`config.mk`:
```
export PLATFORM = asap7
export DESIGN_NAME = am2940_counter_core
export DESIGN_NICKNAME = d
export VERILOG_FILES = /design/src/rtl/am2940_pkg.sv /design/src/rtl/am2940_updown_counter.sv /design/src/rtl/am2940_counter_core.sv
export SDC_FILE = /design/constraint.sdc
export NUM_CORES = 1
export LEC_CHECK = 0
export BUFFER_PORTS_ARGS = -buffer_cell BUFx2_ASAP7_75t_R
export CAP_MARGIN = 5
export CORE_UTILIZATION = 35
export CORNER = BC
export CTS_BUF_LIST = BUFx4_ASAP7_75t_R
export DETAILED_ROUTE_END_ITERATION = 16
export PLACE_DENSITY_LB_ADDON = 0.3
export SLEW_MARGIN = 20
export SYNTH_ARGS = -nofsm -noshare
export SYNTH_HDL_FRONTEND = slang
export SYNTH_HIERARCHICAL = 1
export SYNTH_MINIMUM_KEEP_SIZE = 0
export SYNTH_SLANG_ARGS = --single-unit
export TNS_END_PERCENT = 20
```
`constraint.sdc`:
```
# times in ps, capacitances in fF
create_clock -name clk -period 510 [get_ports clk]
set_clock_uncertainty 5 [all_clocks]
set_input_delay 25.5 -clock clk [delete_from_list [all_inputs] [get_ports clk]]
set_output_delay 25.5 -clock clk [all_outputs]
set_load 10 [all_outputs]
```
`src/rtl/am2940_pkg.sv`:
```
// ----------------------------------------------------------------------------
// am2940_pkg
// Shared constants for the Am2940 register/counter core:
//   - 3-bit instruction opcodes (WRCR .. ENCNT)
//   - control-register mode encodings (CR[1:0])
//   - select codes driven to the downstream data-bus mux
// ----------------------------------------------------------------------------
package am2940_pkg;

   // Instruction opcodes
   localparam logic [2:0] WRCR   = 3'd0;
   localparam logic [2:0] RDCR   = 3'd1;
   localparam logic [2:0] RDWC   = 3'd2;
   localparam logic [2:0] RDAC   = 3'd3;
   localparam logic [2:0] REINIT = 3'd4;
   localparam logic [2:0] LDADDR = 3'd5;
   localparam logic [2:0] LDWC   = 3'd6;
   localparam logic [2:0] ENCNT  = 3'd7;

   // CR[1:0] transfer modes
   localparam logic [1:0] MODE_WC_DOWN = 2'd0;  // WC counts down, done at WC==1
   localparam logic [1:0] MODE_WC_CMP  = 2'd1;  // WC counts up, done at WC==WR
   localparam logic [1:0] MODE_AC_CMP  = 2'd2;  // WC counts up, done at AC==WR
   localparam logic [1:0] MODE_NONE    = 2'd3;  // WC counts up, never done

   // Data-bus mux select codes
   localparam logic [1:0] SEL_ADDR = 2'b00;
   localparam logic [1:0] SEL_WORD = 2'b01;
   localparam logic [1:0] SEL_CTRL = 2'b10;

endpackage

```
`src/rtl/am2940_updown_counter.sv`:
```
// ----------------------------------------------------------------------------
// am2940_updown_counter
// Loadable WIDTH-bit up/down counter, wraps modulo 2^WIDTH.
// Ports:
//   clk, rst      : clock, asynchronous active-high reset (clears q)
//   load,load_val : synchronous load, takes priority over counting
//   en, down      : count enable and direction (1 = decrement)
//   q             : current count
//   q_next        : value q will take at the next edge
//   tc            : terminal count (q==0 counting down, q==all-ones up)
// ----------------------------------------------------------------------------
module am2940_updown_counter #(
   parameter int WIDTH = 4
) (
   input  logic             clk,
   input  logic             rst,
   input  logic             load,
   input  logic [WIDTH-1:0] load_val,
   input  logic             en,
   input  logic             down,
   output logic [WIDTH-1:0] q,
   output logic [WIDTH-1:0] q_next,
   output logic             tc
);

   // NOTE: every always_comb output gets a default first so no latch is inferred.
   always_comb begin
      q_next = q;
      if (load)
         q_next = load_val;
      else if (en)
         q_next = down ? q - WIDTH'(1) : q + WIDTH'(1);
   end

   // NOTE: state uses non-blocking assignments; reset is asynchronous so the
   // counter clears even while an ENCNT is in progress.
   always_ff @(posedge clk or posedge rst) begin
      if (rst)
         q <= '0;
      else
         q <= q_next;
   end

   assign tc = down ? (q == '0) : (q == '1);

endmodule

```
`src/rtl/am2940_counter_core.sv`:
```
// ----------------------------------------------------------------------------
// am2940_counter_core
// Register/counter core of the Am2940 DMA address generator slice.
// Holds CR, AR/AC and WR/WC, executes one 3-bit instruction per clock,
// produces DONE and the cascade carries, and drives the data-bus mux.
// Ports:
//   clk, rst     : clock, asynchronous active-high reset
//   instr        : instruction code, sampled every rising edge
//   din          : data bus input for WRCR/LDADDR/LDWC
//   aci, wci     : address / word count enables (carry-in)
//   address_data : AC value         word_data : WC value
//   ctrl_reg_in  : CR value         seld      : mux select (from instr)
//   data_oe      : high for read instructions
//   aco, wco     : address / word carry-borrow out
//   done         : transfer complete
// Build option:
//   AM2940_DONE_REG_EN : register done from next-state values (glitch-free,
//                        same cycle alignment as the combinational version).
// ----------------------------------------------------------------------------
module am2940_counter_core
   import am2940_pkg::*;
#(
   parameter int WIDTH = 4
) (
   input  logic             clk,
   input  logic             rst,
   input  logic [2:0]       instr,
   input  logic [WIDTH-1:0] din,
   input  logic             aci,
   input  logic             wci,
   output logic [WIDTH-1:0] address_data,
   output logic [WIDTH-1:0] word_data,
   output logic [2:0]       ctrl_reg_in,
   output logic [1:0]       seld,
   output logic             data_oe,
   output logic             aco,
   output logic             wco,
   output logic             done
);

   logic [2:0]       cr, cr_next;
   logic [WIDTH-1:0] ar, ar_next;
   logic [WIDTH-1:0] wr, wr_next;
   logic [WIDTH-1:0] ac, ac_next, wc, wc_next;
   logic             ac_tc, wc_tc;
   logic [WIDTH-1:0] wc_src;
   logic             wc_down;

   wire [1:0] mode = cr[1:0];

   function automatic logic done_of(input logic [1:0]       m,
                                    input logic [WIDTH-1:0] ac_v,
                                    input logic [WIDTH-1:0] wc_v,
                                    input logic [WIDTH-1:0] wr_v);
      case (m)
         MODE_WC_DOWN: done_of = (wc_v == WIDTH'(1));
         MODE_WC_CMP:  done_of = (wc_v == wr_v);
         MODE_AC_CMP:  done_of = (ac_v == wr_v);
         default:      done_of = 1'b0;
      endcase
   endfunction

   // Plain registers: CR, AR, WR
   always_comb begin
      cr_next = cr;
      ar_next = ar;
      wr_next = wr;
      case (instr)
         WRCR:    cr_next = din[2:0];
         LDADDR:  ar_next = din;
         LDWC:    wr_next = din;
         default: ;
      endcase
   end

   always_ff @(posedge clk or posedge rst) begin
      if (rst) begin
         cr <= '0;
         ar <= '0;
         wr <= '0;
      end else begin
         cr <= cr_next;
         ar <= ar_next;
         wr <= wr_next;
      end
   end

   // Address counter: LDADDR loads din, REINIT restores AR
   am2940_updown_counter #(.WIDTH(WIDTH)) u_ac (
      .clk      (clk),
      .rst      (rst),
      .load     ((instr == REINIT) || (instr == LDADDR)),
      .load_val ((instr == LDADDR) ? din : ar),
      .en       ((instr == ENCNT) && aci),
      .down     (cr[2]),
      .q        (ac),
      .q_next   (ac_next),
      .tc       (ac_tc)
   );

   // Word counter: only mode 0 loads a count; compare modes start from 0
   assign wc_src  = (instr == LDWC) ? din : wr;
   assign wc_down = (mode == MODE_WC_DOWN);

   am2940_updown_counter #(.WIDTH(WIDTH)) u_wc (
      .clk      (clk),
      .rst      (rst),
      .load     ((instr == REINIT) || (instr == LDWC)),
      .load_val (wc_down ? wc_src : '0),
      .en       ((instr == ENCNT) && wci),
      .down     (wc_down),
      .q        (wc),
      .q_next   (wc_next),
      .tc       (wc_tc)
   );

   // Mux select and read enable follow instr with no latency
   always_comb begin
      case (instr)
         RDCR:    seld = SEL_CTRL;
         RDWC:    seld = SEL_WORD;
         default: seld = SEL_ADDR;
      endcase
   end

   assign data_oe = (instr == RDCR) || (instr == RDWC) || (instr == RDAC);

   assign aco = aci & ac_tc;
   assign wco = wci & wc_tc;

   assign address_data = ac;
   assign word_data    = wc;
   assign ctrl_reg_in  = cr;

`ifdef AM2940_DONE_REG_EN
   // Loaded from next-state values so it lines up with the counter outputs.
   logic done_q;

   always_ff @(posedge clk or posedge rst) begin
      if (rst)
         done_q <= 1'b0;
      else
         done_q <= done_of(cr_next[1:0], ac_next, wc_next, wr_next);
   end

   assign done = done_q;
`else
   assign done = done_of(mode, ac, wc, wr);
`endif

endmodule
```
==> reports/metrics.cfg, run 1 <==
[run]
cap_violations = 0

[timing]
period_needed_ps = 259.0
worst_slack_ps = 251.0
holdWs_ps = 7.700
slew_viol_final = 0
max_slew.worst_pin.slew_ps = 69.44
tns_ps = 0
final_hold_viol_count = 0
grt_setup_unrepaired = no
max_freq_mhz = 3861
max-slew-margin-rel = 0.7830
min_period_over_period = 0.5078
finalSetupViolations = 0

[clock_network]
htree_levels = 1
cts.root.buffer_cell = BUFx4
numClockSinks = 19
numCtsBuffers = 3
cts_tree = done
ctsLongestPathBuffers = 2
postCtsSetupRepairBufs = 0
clock_latency_ps = 39
clkTransAtPathRegs_ps = 17

[floorplan]
die_w_um = 9.573
fp.dieH_um = 9.573
core_um2 = 54.72
dieArea_um2 = 91.64
std_cell_rows = 27
initial_utilization = 0.3669
io-pin-count = 28

[place]
postPlaceCellArea_um2 = 23.95
dp_cells = 249
dpl.hpwl_um = 324.6
io_buffers = 27
pre_cts_ws_ps = 285.2
gp_congestion = 0.5236

[logic_synthesis]
ys_types = 28
ys_warn_count = 34
synth_most_common_cell = INVx1
syn_area_um2 = 20.08
ys_ff_latch = 19
syn-instance-count = 155
synthTopCellsByArea = DFFASRHQNx1, AND2x2, NOR2x1
yosys.area.top_type = DFFASRHQNx1
ys.flop_type = DFFASRHQNx1
postSynthAreaPerCell_um2 = 0.1295
netlist.area_leader.share = 0.3588
seq_area_frac_synth = 0.3588
yosys-top-cells-count = INVx1, AND2x2, DFFASRHQNx1
postSynth.asyncResetShare = 1.000

[drt]
wl_m3_um = 184
drtIter0Drc = 10
postRouteAntennaNets = 0
route.detailed.vias_per_inst = 5.672
via_count = 1469
firstDrtPassIters = 3
wl_per_cell_um = 1.517
wl_m2_um = 157
drc = 0
wl_m4_um = 34
drt-total-wl_um = 393

[setup_path]
rrSetupSlack_ps = 284
worst_setup_path_start_kind = flip-flop
critPathMaxFanout = 9
crit_type = reg2out
r2r_cells = 7
crit_required_ps = 480
crit_arrival_ps = 229
endpoint_kind = output port

[grt]
grt_usage = 0.05528
grt_overflow = 0
grt_max_degree = 12
grt_pass1_vias = 1365
grt_pass1_wl_um = 617

[power_and_ir_drop]
total_power_mw = 0.2183
power.density_nw_per_um2 = 8803
irDropWorstVdd_uv = 1762
total_leakage_power_nw = 13.35

[outcome]
outcome = finished clean

[finish]
diodes = 0
design_area_um2 = 24.80
final_nets = 219
n_fill_cell = 304
syn2layout_area_growth_pct = 23.53
final_core_util = 0.4532
drive_above_1_share = 0.3902
final-instance-count-excl-fill = 259

[min_path]
min_path_type = in2async

-- cell usage in the layout (no fill, tap or decap), drive strengths merged, types with 6 or more instances in the layout --
cell / count
TIEHI: 19
INV: 23
BUF: 37
DFFASRHQN: 19
AND4: 6
NOR2: 15
AO21: 15
OR3: 7
OA21: 11
AND2: 19
AND3: 9
-- worst max-delay path, cell delays in order (launching register included) --
cell and delay [ps]:
DFFASRHQNx1 67, AND2x2 34, AND4x1 27, AO32x1 20, AND2x2 15, BUFx2 25
-- flip-flops by register name (all words and copies together) (netlist names) --
register / cells
ar: 4
u_ac/q: 4
u_wc/q: 4
ctrl_reg_in: 3
wr: 4
-- kinds of logic after synthesis --
logic type | count (synthesis) | synth area share
xor+xnor | 8 | 0.06681
other cells | 3 | 0.006536
flops | 19 | 0.3588
fa+ha+maj | 2 | 0.02033
simple gates | 63 | 0.2927
buf+inv | 26 | 0.07335
compound gates | 34 | 0.1816
-- cell type report --
cell class | count | area [µm²] | share of cell area
tie | 19 | 0.8311 | 0.03351
timing repair buffer | 33 | 2.406 | 0.09700
tap | 54 | 1.575 | 0.06349
sequential | 19 | 7.203 | 0.2904
inverter | 23 | 1.108 | 0.04468
clock buffer | 4 | 0.4082 | 0.01646
multi-input combinational | 107 | 11.27 | 0.4544
-- worst paths after layout --
path / startpoint / end
min in group clk: din[1] / ctrl_reg_in[1]
hold reg to reg: ar[1] / ar[1]
setup reg to reg: ctrl_reg_in[0] / u_wc/q[2]
max in group asynchronous: rst / ar[3]
setup / recovery: ctrl_reg_in[0] / wco
hold / removal: rst / u_wc/q[2]
-- report_power, final --
part,internal (mW),switching (mW),leakage [nW],total [mW]
Sequential,0.0597,0.0161,2.20,0.0757
Clock,0.0188,0.0176,0.304,0.0364
Combinational,0.0455,0.0607,10.8,0.106
-- per-layer routing --
metal / vias to the layer above / global-route usage / share of wire
M6: 0 / 0 / 0
M7: - / 0 / 0
M3: 63 / 0.1053 / 0.47
M2: 810 / 0.1235 / 0.40
M5: 0 / 0.01967 / 0.041
M4: 17 / 0.02205 / 0.087
M1: 579 / - / -
-- what timing repair did --
| action | in CTS | in global routing |
|---|---|---|
| resized for setup | 0 | 0 |
| endpoints found under the hold margin | 28 | 0 |
| hold buffers | 6 | 0 |
No activity file was read; power rests on OpenSTA's default activity.
==> run 2, diff against run 1 <==
--- a/config.mk
+++ b/config.mk
@@ -5,6 +5,7 @@
 export SDC_FILE = /design/constraint.sdc
 export NUM_CORES = 1
 export LEC_CHECK = 0
+export ABC_AREA = 1
 export BUFFER_PORTS_ARGS = -buffer_cell BUFx2_ASAP7_75t_R
 export CAP_MARGIN = 5
 export CORE_UTILIZATION = 35
==> constraint.sdc (replaced) <==
# times in ps, capacitances in fF
create_clock -name clk -period 250 [get_ports clk]
set_clock_uncertainty 5 [all_clocks]
set_input_delay 12.5 -clock clk [delete_from_list [all_inputs] [get_ports clk]]
set_output_delay 12.5 -clock clk [all_outputs]
set_load 10 [all_outputs]
==> run 2 against run 1 <==
Net effect:
- clock power rose by 94%
- sequential share of layout area fell by 4.2 points
- critical path depth rose by 4
- largest power group unchanged
==> reports/metrics.cfg, run 2 <==
[min_path]
hp-start = instr[1]
min_path_type = in2reg
min_path_cells = 3
min_to = u_ac/q[1]

[place]
postPlaceCellArea_um2 = 27.63
dpl.hpwl_um = 345
dp_cells = 288
io_buffers = 27
pre_cts_ws_ps = 50.43
gp_congestion = 0.5624

[power_and_ir_drop]
total_power_mw = 0.5449
irDropWorstVdd_uv = 3830
total_leakage_power_nw = 14.83
power.density_nw_per_um2 = 18800

[grt]
grt_max_degree = 13
grt_overflow = 0
grt_pass1_wl_um = 703
grt_pass1_vias = 1600
grt_usage = 0.05015

[drt]
drt-total-wl_um = 399
firstDrtPassIters = 2
drc = 0
wl_per_cell_um = 1.308
maxUsedRoutingLayer = M5
postRouteAntennaNets = 0
wl_m4_um = 31
via_count = 1627
wl_m3_um = 185
wl_m2_um = 167
route.detailed.vias_per_inst = 5.334
drtIter0Drc = 31

[logic_synthesis]
ys_ff_latch = 19
seq_area_frac_synth = 0.3003
syn-instance-count = 188
postSynthAreaPerCell_um2 = 0.1276
yosys.area.top_type = DFFASRHQNx1
ys_types = 32
synth_most_common_cell = INVx1
synthTopCellsByArea = DFFASRHQNx1, NOR2x1, INVx1
ys_warn_count = 34
syn_area_um2 = 23.98
yosys-top-cells-count = INVx1, NOR2x1, DFFASRHQNx1
ys.flop_type = DFFASRHQNx1
netlist.area_leader.share = 0.3003
postSynth.asyncResetShare = 1.000

[outcome]
outcome = finished clean

[clock_network]
clock_latency_ps = 39
cts.root.buffer_cell = BUFx4
clkTransAtPathRegs_ps = 17
htree_levels = 1
postCtsSetupRepairBufs = 0
ctsLongestPathBuffers = 2
cts_tree = done
numCtsBuffers = 3
numClockSinks = 19

[timing]
slew_viol_final = 0
max-slew-margin-rel = 0.7937
worst_slack_ps = 15.64
max_slew.worst_pin.slew_ps = 66.01
tns_ps = 0
period_needed_ps = 234.4
finalSetupViolations = 0
min_period_over_period = 0.9374
grt_setup_unrepaired = no
max_freq_mhz = 4267
final_hold_viol_count = 0
holdWs_ps = 5.380

[setup_path]
worst_setup_path_start_kind = flip-flop
crit_arrival_ps = 217
endpoint_kind = output port
critPathMaxFanout = 7
crit_type = reg2out
r2r_end = u_ac/q[2]
crit_required_ps = 233
rrSetupSlack_ps = 58
rr_startpoint = ctrl_reg_in[2]
r2r_cells = 7

[finish]
final_core_util = 0.4360
diodes = 0
multiInputGateArea_um2 = 13.81
final_cell_mix = BUFx2, INVx1, NOR2x1
final_nets = 259
drive_above_1_share = 0.3510
seq_area_um2 = 7.203
syn2layout_area_growth_pct = 20.85
design_area_um2 = 28.99
final-instance-count-excl-fill = 305
final_common_cell = BUFx2
n_fill_cell = 370

[floorplan]
initial_utilization = 0.3607
io-pin-count = 28
die_w_um = 10.28
core_um2 = 66.48
dieArea_um2 = 105.6
std_cell_rows = 30
fp.dieH_um = 10.28

[run]
cap_violations = 0

==> run 2: cell count changes after synthesis, moves of 4 or more <==
cell     before  now
OAI21x1       3   11
OR3x1         7    0
AOI21x1       0   11
NOR2x1       15   23
NAND2x1       4   13
AND2x4        0    6
AND2x2       19    6
OA21x2       11    5
INVx1        21   31
AND4x1        6    2
==> run 2: repair_timing <==
item | in CTS | in global routing
endpoints found under the setup margin | 0 | 1
resized for setup | 0 | 1
hold buffers | 13 | 0
endpoints found under the hold margin | 31 | 0
==> run 2: per-layer routing <==
layer  vias to the layer above  GRT usage
M5                           0    0.02103
M3                          72    0.09282
M2                         867     0.1193
M4                          10    0.01235
M6                           0          0
M1                         678          -
M7                           -          0
==> run 2: area by class of cell <==
class                      count  share of cell area
tie                           19             0.02867
clock buffer                   3             0.01056
clock inverter                 1            0.003018
multi-input combinational    124              0.4764
timing repair buffer          43              0.1097
inverter                      36             0.06288
tap                           60             0.06036
sequential                    19              0.2485
==> run 2: worst max path at each step <==
stage	slack, ps	end	start
after floorplan	34	u_wc/q[2]	ctrl_reg_in[1]
after global placement	52	wco	ctrl_reg_in[1]
after detailed placement	50	wco	ctrl_reg_in[1]
after CTS	6	wco	ctrl_reg_in[1]
after global routing	7	done	ctrl_reg_in[1]
final	16	done	ctrl_reg_in[1]
==> run 2: report_power, final <==
group	internal, mW	switching (mW)	total [mW]
Clock	0.0314	0.0391	0.0705
Combinational	0.119	0.197	0.316
Sequential	0.124	0.0343	0.158
Total	0.274	0.270	0.545
==> run 2: critical path, cell delays in order (launching register included) <==
cell         delay, ps
DFFASRHQNx1         45
BUFx3               27
INVx11               8
NAND2x2             16
AND2x2              18
OAI21x1              8
NAND2x1              9
NAND2x1              8
OAI21x1              9
BUFx2               26
==> run 2: logic make-up (layout without fill, tap and decap cells) <==
| logic type | after synthesis | count (layout) | synth area share |
|---|---|---|---|
| other | 3 | 19 | 0.005471 |
| AOI/OAI and AO/OA | 48 | 48 | 0.2207 |
| buffers and inverters | 42 | 83 | 0.1185 |
| adders and majority gates | 2 | 2 | 0.01702 |
| xor gates and xnor gates | 5 | 5 | 0.03465 |
| DFF | 19 | 19 | 0.3003 |
| and+or+nand+nor | 69 | 69 | 0.3033 |
